### config.mk
export PLATFORM = asap7
export DESIGN_NAME = digest_pager
export DESIGN_NICKNAME = d
export VERILOG_FILES = /design/src/rtl/digest_pager_pkg.sv /design/src/rtl/pager_debounce.sv /design/src/rtl/digest_pager.sv
export SDC_FILE = /design/constraint.sdc
export NUM_CORES = 1
export LEC_CHECK = 0
export BUFFER_PORTS_ARGS = -buffer_cell BUFx2_ASAP7_75t_R
export CORE_MARGIN = 1
export CORE_UTILIZATION = 45
export CORNER = BC
export DETAILED_ROUTE_END_ITERATION = 8
export PLACE_DENSITY_LB_ADDON = 0.1
export SYNTH_ARGS = -nofsm -noshare
export SYNTH_HDL_FRONTEND = slang
export SYNTH_SLANG_ARGS = --single-unit
### constraint.sdc
# times in ps, capacitances in fF
create_clock -name sysclk_125mhz -period 1214 [get_ports sysclk_125mhz]
set_input_delay 182.1 -clock sysclk_125mhz [delete_from_list [all_inputs] [get_ports sysclk_125mhz]]
set_output_delay 182.1 -clock sysclk_125mhz [all_outputs]
set_load 1 [all_outputs]
### src/rtl/digest_pager_pkg.sv
// Shared types and helpers for the digest pager.
// Optional feature macro: DIGEST_PAGER_HOLD_EN (adds the `hold` input to digest_pager).
package digest_pager_pkg;

    typedef enum logic [1:0] {
        MODE_MANUAL = 2'b00,
        MODE_STEP   = 2'b01,
        MODE_AUTO   = 2'b10,
        MODE_RSVD   = 2'b11
    } pager_mode_e;

    typedef enum logic {
        ST_EMPTY = 1'b0,
        ST_SHOW  = 1'b1
    } pager_state_e;

    // Counter/index width for n distinct values, never narrower than one bit.
    function automatic int clog2_min1(input int n);
        return (n < 2) ? 1 : $clog2(n);
    endfunction

endpackage

### src/rtl/pager_debounce.sv
// Step button conditioner: 2-FF synchroniser, then a level filter that only
// accepts a new level after DEB_TICKS consecutive scan ticks disagreeing with
// the current one. Emits a one-clock pulse on each accepted 0->1 change.
module pager_debounce
    import digest_pager_pkg::*;
#(
    parameter int DEB_TICKS = 8
) (
    input  logic clk_i,
    input  logic rst_i,
    input  logic tick_i,
    input  logic btn_i,
    output logic rise_o
);

    localparam int CNT_W = clog2_min1(DEB_TICKS);
    localparam logic [CNT_W-1:0] CNT_LAST = CNT_W'(DEB_TICKS - 1);

    logic             sync1_q;
    logic             sync2_q;
    logic             level_q;
    logic             rise_q;
    logic [CNT_W-1:0] cnt_q;

    // Synchronise the raw button and filter it on scan ticks.
    always_ff @(posedge clk_i or posedge rst_i) begin
        if (rst_i) begin
            sync1_q <= 1'b0;
            sync2_q <= 1'b0;
            level_q <= 1'b0;
            rise_q  <= 1'b0;
            cnt_q   <= '0;
        end else begin
            sync1_q <= btn_i;
            sync2_q <= sync1_q;
            rise_q  <= 1'b0;
            if (tick_i) begin
                if (sync2_q == level_q) begin
                    cnt_q <= '0;
                end else if (cnt_q == CNT_LAST) begin
                    level_q <= sync2_q;
                    rise_q  <= sync2_q;
                    cnt_q   <= '0;
                end else begin
                    cnt_q <= cnt_q + CNT_W'(1);
                end
            end
        end
    end

    assign rise_o = rise_q;

endmodule

### src/rtl/digest_pager.sv
// Digest pager: holds a captured hash digest and presents one SLICE_W-bit
// page at a time (manual / debounced step / timed auto-scroll), and produces
// the display scan tick.
// Optional feature macro: DIGEST_PAGER_HOLD_EN adds input `hold`, which
// suppresses step/auto advances and freezes the scroll counter.
module digest_pager
    import digest_pager_pkg::*;
#(
    parameter  int DIGEST_W     = 512,
    parameter  int SLICE_W      = 16,
    parameter  int TICK_DIV     = 100000,
    parameter  int SCROLL_TICKS = 5000,
    parameter  int DEB_TICKS    = 8,
    localparam int NUM_SLICES   = DIGEST_W / SLICE_W,
    localparam int IDX_W        = clog2_min1(NUM_SLICES)
) (
    input  logic                sysclk_125mhz,
    input  logic                rst,
    input  logic [DIGEST_W-1:0] digest,
    input  logic                digest_valid,
    input  logic [1:0]          mode,
    input  logic [IDX_W-1:0]    sel_idx,
    input  logic                step_btn,
`ifdef DIGEST_PAGER_HOLD_EN
    input  logic                hold,
`endif
    output logic [SLICE_W-1:0]  slice_out,
    output logic [IDX_W-1:0]    slice_idx,
    output logic                loaded,
    output logic                wrap_pulse,
    output logic                scan_tick
);

    localparam int TICK_W = clog2_min1(TICK_DIV);
    localparam int SCR_W  = clog2_min1(SCROLL_TICKS);
    localparam logic [TICK_W-1:0] TICK_LAST = TICK_W'(TICK_DIV - 1);
    localparam logic [SCR_W-1:0]  SCR_LAST  = SCR_W'(SCROLL_TICKS - 1);
    localparam logic [IDX_W-1:0]  LAST_IDX  = IDX_W'(NUM_SLICES - 1);

    pager_state_e        state_q;
    pager_mode_e         mode_q;
    pager_mode_e         mode_e;
    logic [DIGEST_W-1:0] shadow_q;
    logic [IDX_W-1:0]    idx_q, idx_d;
    logic                wrap_pend_q, wrap_d;
    logic [SLICE_W-1:0]  slice_out_q;
    logic [IDX_W-1:0]    slice_idx_q;
    logic                wrap_pulse_q;
    logic                loaded_q;
    logic [TICK_W-1:0]   tick_cnt_q, tick_cnt_d;
    logic [SCR_W-1:0]    scroll_cnt_q, scroll_cnt_d;
    logic                auto_adv;
    logic                advance;
    logic                step_rise;
    logic                adv_en;

`ifdef DIGEST_PAGER_HOLD_EN
    assign adv_en = ~hold;
`else
    assign adv_en = 1'b1;
`endif

    assign mode_e    = pager_mode_e'(mode);
    assign scan_tick = (tick_cnt_q == TICK_LAST);

    pager_debounce #(
        .DEB_TICKS (DEB_TICKS)
    ) u_deb (
        .clk_i  (sysclk_125mhz),
        .rst_i  (rst),
        .tick_i (scan_tick),
        .btn_i  (step_btn),
        .rise_o (step_rise)
    );

    // Next-state for the free-running tick divider and the auto-scroll counter.
    always_comb begin
        tick_cnt_d   = (tick_cnt_q == TICK_LAST) ? '0 : tick_cnt_q + TICK_W'(1);
        scroll_cnt_d = scroll_cnt_q;
        auto_adv     = 1'b0;
        if (mode_e != mode_q) begin
            scroll_cnt_d = '0;
        end else if (state_q == ST_SHOW && mode_e == MODE_AUTO && adv_en && scan_tick) begin
            if (scroll_cnt_q == SCR_LAST) begin
                scroll_cnt_d = '0;
                auto_adv     = 1'b1;
            end else begin
                scroll_cnt_d = scroll_cnt_q + SCR_W'(1);
            end
        end
    end

    // Next index: capture forces 0 and beats any advance; wrap flagged only on advance.
    always_comb begin
        idx_d   = idx_q;
        wrap_d  = 1'b0;
        advance = 1'b0;
        if (digest_valid) begin
            idx_d = '0;
        end else if (state_q == ST_SHOW) begin
            case (mode_e)
                MODE_STEP: advance = step_rise & adv_en;
                MODE_AUTO: advance = auto_adv;
                default:   idx_d   = (int'(sel_idx) >= NUM_SLICES) ? LAST_IDX : sel_idx;
            endcase
            if (advance) begin
                if (idx_q == LAST_IDX) begin
                    idx_d  = '0;
                    wrap_d = 1'b1;
                end else begin
                    idx_d = idx_q + IDX_W'(1);
                end
            end
        end
    end

    // Tick divider and scroll counter registers.
    always_ff @(posedge sysclk_125mhz or posedge rst) begin
        if (rst) begin
            tick_cnt_q   <= '0;
            scroll_cnt_q <= '0;
        end else begin
            tick_cnt_q   <= tick_cnt_d;
            scroll_cnt_q <= scroll_cnt_d;
        end
    end

    // Pager FSM: capture, index, and the output stage that lags the index by one edge.
    always_ff @(posedge sysclk_125mhz or posedge rst) begin
        if (rst) begin
            state_q      <= ST_EMPTY;
            loaded_q     <= 1'b0;
            mode_q       <= MODE_MANUAL;
            shadow_q     <= '0;
            idx_q        <= '0;
            wrap_pend_q  <= 1'b0;
            slice_out_q  <= '0;
            slice_idx_q  <= '0;
            wrap_pulse_q <= 1'b0;
        end else begin
            case (state_q)
                ST_EMPTY: begin
                    if (digest_valid) begin
                        state_q  <= ST_SHOW;
                        loaded_q <= 1'b1;
                    end
                end
                default: ;
            endcase
            if (digest_valid) begin
                shadow_q <= digest;
            end
            mode_q       <= mode_e;
            idx_q        <= idx_d;
            wrap_pend_q  <= wrap_d;
            slice_out_q  <= shadow_q[int'(idx_q) * SLICE_W +: SLICE_W];
            slice_idx_q  <= idx_q;
            wrap_pulse_q <= wrap_pend_q;
        end
    end

    assign slice_out  = slice_out_q;
    assign slice_idx  = slice_idx_q;
    assign loaded     = loaded_q;
    assign wrap_pulse = wrap_pulse_q;

endmodule

Word level (Yosys, flattened, before mapping)
Cells that the tools add are included.

Reduce and logical (&&, ||, !) cells: 8. Equal/unequal tests: 9. Multiplexer cells: 26. Bitwise logic cells: 2. Shift operators: 1. Add/sub/neg operators: 4.

Operator list (number): 512-bit by 10-bit variable part select with 16-bit output (1); 13-bit two-way mux (3); 5-bit two-way mux (5); 17-bit by 1-bit adder with 17-bit output, second input constant (1); 17-bit equality test, second input constant (1); 17-bit two-way mux (1); 1-bit two-way mux (14); 13-bit by 1-bit adder with 13-bit output, second input constant (1); 13-bit equality test, second input constant (1); 3-bit two-way mux (2); 5-bit by 1-bit adder with 5-bit output, second input constant (1); 5-bit equality test, second input constant (1); 2-bit AND reduction (2); 2-bit nonzero test (2); 3-bit by 1-bit adder with 3-bit output, second input constant (1); 3-bit equality test, second input constant (1); 3-bit by 1-bit inequality test with 1-bit output, second input constant (1); 3-bit AND reduction (1); 2-bit by 1-bit equality test with 1-bit output, second input constant (1); 2-bit equality test, second input constant (1); 1-bit logical AND (2); 2-bit inequality test (1); 1-bit inverter (2); 1-bit case mux with 2 select lines (1); 2 further kinds (2).

Word-level logic and storage cells: 66. Bits of input ports: 523. Flip-flop bits (word level): 581.

Longest topological paths before layout
Gate-level depths: netlist of the first run.

Depth in word-level cells: 11. Mapped depth: 9. Gate-level depth less buffers: 6.

By module
Synthesis of the first run repeated with hierarchy kept, for this count alone.

Cell total of the unflattened synthesis: 2530. Area total of the unflattened synthesis: 416.492 um^2.

Modules (own cells, without submodules): digest_pager (seq. area each 217.592 um^2, instances 1, cells each 2501, area an instance 411.914 um^2); pager_debounce (seq. area each 2.654 um^2, instances 1, cells each 29, area an instance 4.578 um^2).

Worst setup path after synthesis of the first run
OpenSTA, ideal clock, no wires.

Path kind: input -> register. From: in mode[1]. To: reg idx_q[1]. Cell stages on the path: 7. Slack: 875.2 ps. Arrival time: 332.9 ps. Setup time: 6.0 ps. Required time: 1208.0 ps. Path buffers: 1. Cells stage by stage: INVx1 -> OR4x1 -> OR4x2 -> BUFx6f -> OA211x2 -> AO21x1 -> AO222x2.

Cells in the longest elaborated chain, start to end: 11. Elaborated cells on any way between the ends: 16. Classes of those cells: eq/ne: 4; mux: 8; reduce/logical: 4.

RTL lines: from (decl) (line digest_pager.sv:21) `input logic [1:0] mode,`; 2-bit equality test (line digest_pager.sv:83, digest_pager.sv:101); 1-bit logical AND (2 in a row) (line digest_pager.sv:83) `end else if (state_q == ST_SHOW && mode_e == MODE_AUTO && adv_en && scan_tick) begin`; 1-bit two-way mux (line digest_pager.sv:83); 1-bit two-way mux (line digest_pager.sv:81) `if (mode_e != mode_q) begin`; 1-bit case mux with 2 select lines (line digest_pager.sv:101) `case (mode_e)`; 1-bit two-way mux (line digest_pager.sv:100) `end else if (state_q == ST_SHOW) begin`; 1-bit two-way mux (line digest_pager.sv:98) `if (digest_valid) begin`; 5-bit two-way mux (line digest_pager.sv:106) `if (advance) begin`; 5-bit two-way mux (line digest_pager.sv:100); 5-bit two-way mux (line digest_pager.sv:98); to (signal assigned) (line digest_pager.sv:154) `idx_q <= idx_d;`; to (decl) (line digest_pager.sv:44) `logic [IDX_W-1:0] idx_q, idx_d;`.

Parallel ways exist; a longest one is shown, timed or not. The select of a mux whose other input is x is not followed. A chain may end at the register's enable or synchronous reset.

==> results.md, run 1 <==
* Run status: complete, but fails checks
* Violated checks: max-slew violations
* Final number of setup-violating endpoints at 0
* Unrepaired setup endpoints after global routing: no
* DRC violations left at 0
* Clock Tree Root: BUFx8
* Count of routing violations after the opening detailed-route iteration at 932
* Antenna diode count at 0
* Total count of max-transition violations in the final report at 23
* Port Buffers at 546
* Vias per std cell at 7.68
* Fraction of final layout cells with drive strength greater than 1 at 0.383
* Pre-CTS setup slack at 692 ps
* Buffers from clock root to sink, at most at 3
* Overall routing resource usage at 0.127
* Number of hold-slack violations in the final timing report at 0
* Core region area at 923 um^2
* GP Congestion at 0.577
* Actual transition at the worst max-transition pin at 337 ps
* Setup slack of the worst register-to-register path at 776 ps
* Half-perimeter wire length after detailed placement at 8.33 mm
* Maximum vdd drop at 1.33 mV
* Min-Delay Path Class: reg -> reg
* Final sum of negative setup slack at 0 ps
* Relative slew slack at -0.0539
* Count of cells along the worst register-to-register path at 6
* Hold path startpoint: u_deb.sync1_q
* CP arrival at 569 ps
* CP Launch Type: primary input
* Detailed-router iteration count before antenna repair at 4
* Width of the die at 32.6 um
* Worst-path maximum fanout at 127
* Worst flop-to-flop path endpoint: slice_out[11]
* Average cell area after synthesis at 0.155 um^2
* Launch point of the worst reg-to-reg path: idx_q[0]
* Height of the die at 32.6 um
* Setup slack after layout at 699 ps
* Post-detailed-route wirelength per cell at 2.88 um
* Clock transition at path regs at 15 ps
* Quantity of gates resized following cts at 0
* Number of fill cells in the layout at 4825
* Min-Delay Path Depth at 1
* TritonCTS clock tree: built
* Fraction of the yosys area taken by sequential cells at 0.523
* Aggregate routed wire length at 11.5 mm
* Post-route fraction of the period consumed by the critical path at 0.424
* GRT Residual Overflow at 0
* Hold buffers post-CTS at 0
* Maximum frequency from static timing analysis at 1940 MHz
* Initial Util at 0.456
* Category of the critical setup timing path: in -> reg
* Max-cap violation count at 0
* Synthesized netlist cell count at 2719
* Pin count of the biggest net entering global routing at 141
* Postcts setup bufs at 0
* Yosys synthesis warning count at 1
* Leakage component of the power at 238 nW
* CTS Buf Count at 34
* Synth unique cells at 29
* PD cells at 3360 nW/um^2
* Setup crit end kind: register
* FP Rows at 112
* Number of I/O pins at 547
* Later-pin clock latency in the skew report at 75 ps
* Via Count at 30.7k
* Count of state elements after synthesis at 581
* Wire length of the first global-routing pass at 16.8 mm
* Final layout net count at 4220
* Post-synth design cell area at 421 um^2
* Tmin final at 515 ps
* Required time at the worst-slack endpoint at 1268 ps
* Total clock sinks at 581
* Number of global-route vias before repair at 27.2k
* Number of antenna-violating nets in the routed design at 0
* Worst hold endpoint: u_deb.sync2_q
* Floorplan die area at 1060 um^2
* Growth of design area from synthesis to finish at 18.1%
* Clk_skew at 8.18 ps
* Level count of the clock H-tree at 2
[critical path: stages]
cell	delay [ps]
BUFx2	17
INVx3	43
BUFx16f	36
BUFx6f	42
BUFx6f	56
NAND2x1	31
OA21x2	19
[area by class of cell]
type	count	area, um^2	area share
timing repair buffer	577	44.2	0.0889
clock inverter	11	1.15	0.00232
inverter	98	4.45	0.00894
clock buffer	48	12.9	0.0260
multi-input combinational	1824	181	0.363
tap	281	8.19	0.0165
tie	581	25.4	0.0511
sequential	581	220	0.443
[routing by layer]
layer | up-vias | GRT usage | routed length, um | part of all wire
M7 | - | 0 | 0 | 0
M6 | 0 | 0 | 1 | 0.000087
M5 | 6 | 0.0309 | 453 | 0.039
M4 | 385 | 0.0430 | 1460 | 0.13
M3 | 2233 | 0.245 | 5400 | 0.47
M2 | 17500 | 0.306 | 4210 | 0.37
M1 | 10600 | - | - | -
[synth_stat cells (all sizes together)]
master,instances,area [um^2]
AND4,5,0.510
XOR2,9,1.44
AND3,27,2.36
AOI211,18,3.15
NOR2,15,1.31
XNOR2,9,1.44
NAND3,1,0.160
AO21,235,20.6
OR3,19,1.66
AND2,119,10.4
OAI21,24,2.80
AO221,50,7.29
OR5,5,0.583
NAND2,558,48.8
AO31,1,0.233
AO222,4,0.700
INV,98,4.29
AOI21,19,2.22
OA21,548,55.9
AO22,57,7.48
DFFASRHQN,581,220
OR4,9,0.933
BUF,215,15.7
OA221,2,0.467
OA211,81,9.45
TIEHI,1,0.0437
OR2,9,0.787
[worst max path at each step]
stage	to	cells past startpoint	from
floorplan	idx_q[0]	1	rst
global placement	shadow_q[331]	5	digest_valid
detailed placement	shadow_q[346]	7	digest_valid
CTS	slice_out[8]	8	idx_q[0]
global route	shadow_q[331]	7	digest_valid
finish	shadow_q[382]	7	digest_valid
[power breakdown]
part / switching [mW] / internal [mW] / total [mW]
clock: 0.266 / 0.303 / 0.569
combinational: 0.190 / 0.194 / 0.384
sequential: 0.0461 / 0.671 / 0.718
[flip-flops by register name (all words and copies together) (netlist names), 2 cells and up]
name and cells:
mode_q 2, tick_cnt_q 17, slice_out 16, slice_idx 5, idx_q 5, u_deb.cnt_q 3, shadow_q 512, scroll_cnt_q 13
[logic make-up (layout without fill, tap and decap cells)]
| family | after synthesis | count (layout) | share of synthesized area |
|---|---|---|---|
| XOR/XNOR | 18 | 18 | 0.00686 |
| other | 1 | 581 | 0.000104 |
| buffers and inverters | 313 | 734 | 0.0476 |
| AND/OR/NAND/NOR | 767 | 767 | 0.160 |
| flip-flops | 581 | 581 | 0.523 |
| AO/OA/AOI/OAI | 1039 | 1039 | 0.262 |
[per-stage QoR]
step | hold slack (ps) | power, mW | cells | instance area (um^2) | util
floorplan | 30.8 | 1.03 | 3299 | 446 | -
global route | 29.4 | 1.71 | 4001 | 497 | 0.539
CTS | 30.5 | 1.67 | 3997 | 496 | 0.538
global placement | 32.9 | 1.11 | 3937 | 482 | 0.522
finish | 27.5 | 1.67 | 4001 | 497 | 0.539
detailed placement | 33.1 | 1.11 | 3938 | 482 | 0.522
[layout by cell type (no fill, tap or decap), types with 50 or more instances in the layout]
cell / synthesis / final
TIEHIx1: 1 / 581
NAND2x1: 558 / 558
DFFASRHQNx1: 581 / 581
AO21x1: 235 / 235
OA211x2: 81 / 81
AO22x1: 57 / 57
BUFx2: 214 / 549
INVx1: 98 / 93
OA21x2: 548 / 548
AO221x1: 50 / 50
AND2x2: 119 / 119
No activity file was read; power rests on OpenSTA's default activity.
==> inputs of run 2 (changes only) <==
clock period = 440 ps   (was 1214 ps; I/O delays follow)
==> run 2 against run 1 <==
  * The run now ends clean
  * Final cell count rose by 13%
  * Worst hold slack got worse by 23 ps
  * Routed wire length grew 9.0%
==> results.md, run 2 (same netlist as run 1, synthesis figures left out) <==
* Min-Delay Path Class: in -> reg
* Internal Power at 3.23 mW (+180%)
* Number of I/O pins at 547 (unchanged)
* Critical path buffer and inverter count at 2 (-3)
* Worst-path maximum fanout at 68 (-46%)
* Category of the critical setup timing path: reg -> reg
* Sequential cell area at 220 um^2 (unchanged)
* Count of routing violations after the opening detailed-route iteration at 881 (-5.5%)
* Unrepaired setup endpoints after global routing: no
* DRC violations left at 0 (unchanged)
* Level count of the clock H-tree at 1 (-1)
* Run status: finished, final reports clean
* Most frequent cells in the layout: BUFx2, DFFASRHQNx1, TIEHIx1, NAND2x1, OA21x2
* Crit. path cell count at 8 (+1)
* Final Util at 0.580 (+0.0409)
* Area of all placed cells without fillers at 535 um^2 (+7.6%)
* CTS Buf Count at 31 (-8.8%)
* CP Cell Sequence: BUFx6f -> BUFx16f -> AND2x2 -> AO21x1 -> AO221x1 -> OA221x2 -> NOR2x1 -> AO21x1
* Aggregate routed wire length at 12.6 mm (+9.0%)
* Number of hold-slack violations in the final timing report at 0 (unchanged)
* Relative slew slack at 0.242 (+0.296)
* Final layout net count at 4744 (+12%)
* Maximum frequency from static timing analysis at 2700 MHz
* Sw Share at 0.307 (+0.00625)
* Largest register by flop count: shadow_q
* Most frequent standard cell in the layout excluding fill and tap cells: BUFx2
* Layout Cells excl Fill at 4525 (+13%)
* GP Congestion at 0.588 (+2.0%)
* Register share of total power at 0.427 (-0.003)
* Half-perimeter wire length after detailed placement at 9.01 mm (+8.1%)
* GRT Residual Overflow at 0 (unchanged)
* Antenna diode count at 0 (unchanged)
* Post-placement cell area at 485 um^2 (+0.54%)
* Count of cells along the worst register-to-register path at 8 (+2)
* Dominant delay contributor by cell family on the critical path: compound AO/OA/AOI/OAI gates
* Height of the die at 32.6 um (unchanged)
* Clk_skew at 12.1 ps (+3.89 ps)
* Placed Cells at 3961 (+0.58%)
* Clock network power share at 0.322 (-0.019)
* PD cells at 8710 nW/um^2 (+160%)
* Detailed-router iteration count before antenna repair at 5 (+1)
* Setup crit end kind: register
* Post-route fraction of the period consumed by the critical path at 0.843
* Number of flip-flops under the largest register name at 512 (unchanged)
* Number of global-route vias before repair at 30.1k (+11%)
* Port Buffers at 546 (unchanged)
* Fraction of final layout cells with drive strength greater than 1 at 0.459 (+0.0762)
* Total power at 4.66 mW (+180%)
* Wire length of the first global-routing pass at 18.2 mm (+8.4%)
* Buffers from clock root to sink, at most at 3 (unchanged)
* Floorplan die area at 1060 um^2 (unchanged)
* Number of antenna-violating nets in the routed design at 0 (unchanged)
* Core region area at 923 um^2 (unchanged)
* Clock Tree Root: BUFx8
* Critical Path Max Stage Delay at 67 ps (+12 ps)
* Post-detailed-route wirelength per cell at 2.77 um (-3.6%)
* Pin count of the biggest net entering global routing at 148 (+5.0%)
* Slowest cell on crit path: DFFASRHQNx1
* FP Rows at 112 (unchanged)
* TritonCTS clock tree: built
* Total count of max-transition violations in the final report at 0 (-100%)
* Initial Util at 0.456 (unchanged)
* Via Count at 33.3k (+8.3%)
* Total clock sinks at 581 (unchanged)
* Final number of setup-violating endpoints at 0 (unchanged)
* Final sum of negative setup slack at 0 ps (unchanged)
* Cell mode on critical path: AO21x1
* Overall routing resource usage at 0.138 (+0.0109)
* Sw power at 1.43 mW (+180%)
* Number of fill cells in the layout at 4671 (-3.2%)
* Growth of design area from synthesis to finish at 27.1%
* Later-pin clock latency in the skew report at 83 ps (+8 ps)
* Max-cap violation count at 0 (unchanged)
* Tmin final at 371 ps
* Clock transition at path regs at 18 ps (+3 ps)
* Vias per std cell at 7.36 (-4.2%)
* Leakage component of the power at 261 nW (+9.5%)
* Maximum vdd drop at 4.84 mV (+260%)
* Actual transition at the worst max-transition pin at 243 ps (-94.7 ps)
* CP arrival at 432 ps (-137 ps)
* CP Launch Type: register
* Area taken by multi-input logic gates at 181 um^2 (unchanged)
* Setup slack of the worst register-to-register path at 69 ps (-706 ps)
* Min-Delay Path Depth at 2 (+1)
* Gate power share at 0.251 (+0.021)
* Required time at the worst-slack endpoint at 501 ps (-767 ps)
* Width of the die at 32.6 um (unchanged)
==> run 2: changes by cell type in the layout (fill, tap and decap cells not counted) <==
cell | previous run | this run
BUFx12 | 3 | 7
INVx4 | 5 | 2
BUFx24 | 0 | 1
BUFx2 | 549 | 1055
INVx5 | 1 | 2
INVx11 | 0 | 1
BUFx6f | 9 | 16
BUFx8 | 10 | 5
INVx3 | 6 | 10
BUFx16f | 37 | 30
INVx6 | 1 | 0
BUFx3 | 17 | 33
==> run 2: cell type report <==
| class | instances | area share |
|---|---|---|
| clock buffers | 43 | 0.0219 |
| clock inverters | 13 | 0.00240 |
| inverters | 98 | 0.00845 |
| multi-input cells | 1824 | 0.338 |
| flip-flops and latches | 581 | 0.412 |
| well taps | 281 | 0.0153 |
| tie cells | 581 | 0.0475 |
| repair buffers | 1104 | 0.155 |
==> run 2: final timing paths <==
check	from	end
setup / recovery	idx_q[1]	slice_out[4]
hold / removal	digest[123]	shadow_q[123]
setup reg to reg	idx_q[1]	slice_out[4]
hold reg to reg	wrap_pend_q	wrap_pulse
max in group asynchronous	rst	tick_cnt_q[7]
min in group asynchronous	rst	shadow_q[146]
==> run 2: timing repair <==
action	CTS	global route
resized for setup	0	0
hold buffers	485	21
setup buffers	0	0
hold endpoints to repair	493	27
==> run 2: metal layers <==
metal | vias up | wire length, um | track usage
M1 | 11700 | - | -
M2 | 18800 | 4370 | 0.323
M3 | 2443 | 6040 | 0.274
M4 | 390 | 1670 | 0.0503
M5 | 8 | 450 | 0.0298
M6 | 0 | 14 | 0
M7 | - | 0 | 0
==> run 2: power groups by stage <==
stage | combinational (mW) | sequential [mW] | clock [mW]
floorplan | 0.800 | 2.03 | 0
global placement | 1.05 | 2.02 | 0
detailed placement | 1.06 | 2.03 | 0
CTS | 1.16 | 1.99 | 1.51
global route | 1.22 | 1.99 | 1.56
finish | 1.17 | 1.99 | 1.50
==> run 2: through the flow <==
step	worst slack, ps	hold WS, ps
2_1_floorplan	5.18	30.8
3_3_place_gp	129	31.3
3_5_place_dp	126	31.1
4_1_cts	103	0.205
5_1_grt	92.3	0.126
6_report	69.1	4.42
==> inputs of run 3 (changes only) <==
clock period = 300 ps   (was 440 ps; I/O delays follow)
==> run 3 against run 2 <==
  * Clock skew decreased by 0.98 ps
  * Clock-buffer cell count increased by 11
  * Sequential share of layout area decreased by 3.2 points
  * Register-to-register slack got worse by 47 ps
  * Via count increased by 8.3%
  * First-iteration DRC count increased by 2.2%
  * Global-route usage increased by 0.12 points
==> results.md, run 3 (same netlist as run 1, synthesis figures left out) <==
* Run status: finished, final reports clean
* Min-Delay Path Class: in -> reg
* Number of I/O pins at 547 (unchanged)
* Overall routing resource usage at 0.139 (+0.00122)
* Worst-path maximum fanout at 8 (-88%)
* Maximum vdd drop at 5.27 mV (+8.8%)
* Width of the die at 32.6 um (unchanged)
* FP Rows at 112 (unchanged)
* CP arrival at 245 ps (-188 ps)
* Detailed-router iteration count before antenna repair at 4 (-1)
* Critical Path Max Stage Delay at 45 ps (-23 ps)
* Wire length of the first global-routing pass at 18.6 mm (+2.0%)
* Number of flip-flops under the largest register name at 512 (unchanged)
* Max-cap violation count at 0 (unchanged)
* Pre-CTS setup slack at 33.2 ps (-92.4 ps)
* Total clock sinks at 581 (unchanged)
* Setup crit end kind: output pin
* Postcts setup bufs at 0 (unchanged)
* Number of hold-slack violations in the final timing report at 0 (unchanged)
* Slowest cell on crit path: DFFASRHQNx1
* Setup slack after layout at 10.4 ps (-58.7 ps)
* Post-route fraction of the period consumed by the critical path at 0.965
* Core region area at 923 um^2 (unchanged)
* GP Congestion at 0.600 (+2.0%)
* Final number of setup-violating endpoints at 0 (unchanged)
* Vias per std cell at 7.08 (-3.8%)
* Largest register by flop count: shadow_q
* PD cells at 12400 nW/um^2 (+42%)
* Post-placement cell area at 490 um^2 (+1.2%)
* Unrepaired setup endpoints after global routing: no
* Port Buffers at 546 (unchanged)
* Launch point of the worst reg-to-reg path: idx_q[1]
* Initial Util at 0.456 (unchanged)
* Count of cells along the worst register-to-register path at 9 (+1)
* Area of all placed cells without fillers at 580 um^2 (+8.4%)
* Final sum of negative setup slack at 0 ps (unchanged)
* Antenna diode count at 0 (unchanged)
* Required time at the worst-slack endpoint at 255 ps (-246 ps)
* CTS Buf Count at 34 (+9.7%)
* Fraction of final layout cells with drive strength greater than 1 at 0.523 (+0.0641)
* CP Launch Type: register
* Maximum frequency from static timing analysis at 3450 MHz
* DRC violations left at 0 (unchanged)
* Level count of the clock H-tree at 2 (+1)
* Total power at 7.18 mW (+54%)
* Crit path to: scan_tick
* Relative slew slack at 0.155 (-0.0871)
* Leakage component of the power at 290 nW (+11%)
* Via Count at 36.1k (+8.3%)
* Actual transition at the worst max-transition pin at 270 ps (+27.9 ps)
* Buffers from clock root to sink, at most at 3 (unchanged)
* Dominant delay contributor by cell family on the critical path: simple AND/OR/NAND/NOR gates
* Worst flop-to-flop path endpoint: slice_out[13]
* Layout Cells excl Fill at 5094 (+13%)
* Clock transition at path regs at 15 ps (-2 ps)
* Most frequent standard cell in the layout excluding fill and tap cells: BUFx2
* Pin count of the biggest net entering global routing at 110 (-26%)
* Total count of max-transition violations in the final report at 0 (unchanged)
* Most frequent cells in the layout: BUFx2, DFFASRHQNx1, TIEHIx1, NAND2x1, OA21x2
* Clk_skew at 11.1 ps (-0.980 ps)
* Number of fill cells in the layout at 4529 (-3.0%)
* Category of the critical setup timing path: reg -> out
* Floorplan die area at 1060 um^2 (unchanged)
* Tmin final at 290 ps
* Critical path buffer and inverter count at 2 (unchanged)
* Half-perimeter wire length after detailed placement at 8.97 mm (-0.40%)
* GRT Residual Overflow at 0 (unchanged)
* Number of global-route vias before repair at 32.1k (+6.8%)
* Aggregate routed wire length at 12.7 mm (+1.3%)
* Count of routing violations after the opening detailed-route iteration at 900 (+2.2%)
* Crit. path cell count at 5 (-3)
* Final layout net count at 5310 (+12%)
* Startpoint of the worst setup timing path: tick_cnt_q[0]
* Clock Tree Root: BUFx8
* Number of antenna-violating nets in the routed design at 0 (unchanged)
* CP Cell Sequence: BUFx3 -> OR4x1 -> NOR2x1 -> AND4x2 -> BUFx2
* Height of the die at 32.6 um (unchanged)
* Later-pin clock latency in the skew report at 76 ps (-7 ps)
* TritonCTS clock tree: built
* Placed Cells at 4007 (+1.2%)
* Setup slack of the worst register-to-register path at 22 ps (-47 ps)
* Post-detailed-route wirelength per cell at 2.50 um (-10%)
* Growth of design area from synthesis to finish at 37.8%
==> run 3: cell count changes in the layout (fill, tap and decap cells not counted), moves of 2 or more <==
cell | previous run | this run
BUFx2 | 1055 | 1576
BUFx3 | 33 | 53
INVx3 | 10 | 6
BUFx8 | 5 | 11
BUFx16f | 30 | 32
BUFx6f | 16 | 41
==> run 3: area by class of cell <==
type                    instances  area [um^2]  area share
clock buffers                  54         14.0      0.0241
inverters                      98         4.55     0.00784
flip-flops and latches        581          220       0.380
multi-input cells            1824          181       0.312
well taps                     281         8.19      0.0141
clock inverters                 8        0.919     0.00158
tie cells                     581         25.4      0.0438
repair buffers               1667          126       0.217
==> run 3: worst register-to-register path: stages (launching register included) <==
cell and delay, ps:
DFFASRHQNx1 68, BUFx6f 32, BUFx6f 32, BUFx3 40, NAND2x1 15, OA211x2 21, OAI21x1 8, OA21x2 20
AOI21x1 10, AO21x1 16
==> run 3: timing repair <==
| action | CTS | global route |
|---|---|---|
| gates resized for setup | 1 | 0 |
| hold buffers | 816 | 209 |
| endpoints found under the hold margin | 550 | 110 |
| setup endpoints to repair | 1 | 0 |
==> run 3: power by group <==
group	leakage (nW)	switching (mW)	internal, mW
combinational	206	0.865	1.01
clock	14.2	1.08	1.31
sequential	70.1	0.200	2.71
total	290	2.14	5.03
==> run 3: per-stage QoR <==
step | util | hold slack, ps
6_report | 0.629 | 3.64
4_1_cts | 0.612 | -15.2
3_5_place_dp | 0.532 | 31.5
5_1_grt | 0.629 | 0.204
2_1_floorplan | - | 30.8
3_3_place_gp | 0.532 | 31.4
==> run 3: layer usage <==
metal,vias up,global-route usage,routed length (um),share of wire
M1,12800,-,-,-
M2,20000,0.327,4450,0.35
M3,2817,0.282,6240,0.49
M4,414,0.0423,1560,0.12
M5,8,0.0312,461,0.036
M6,0,0,4,0.00031
M7,-,0,0,0
==> run 3: worst min-delay path by stage <==
stage	from	to	slack [ps]	depth (start not counted)
after CTS	digest[46]	shadow_q[46]	-15	2
final	digest[4]	shadow_q[4]	4	3
after global routing	digest[42]	shadow_q[42]	0.2	3
after global placement	wrap_pend_q	wrap_pulse	31	1
after floorplan	u_deb.sync1_q	u_deb.sync2_q	31	1
after detailed placement	wrap_pend_q	wrap_pulse	32	1
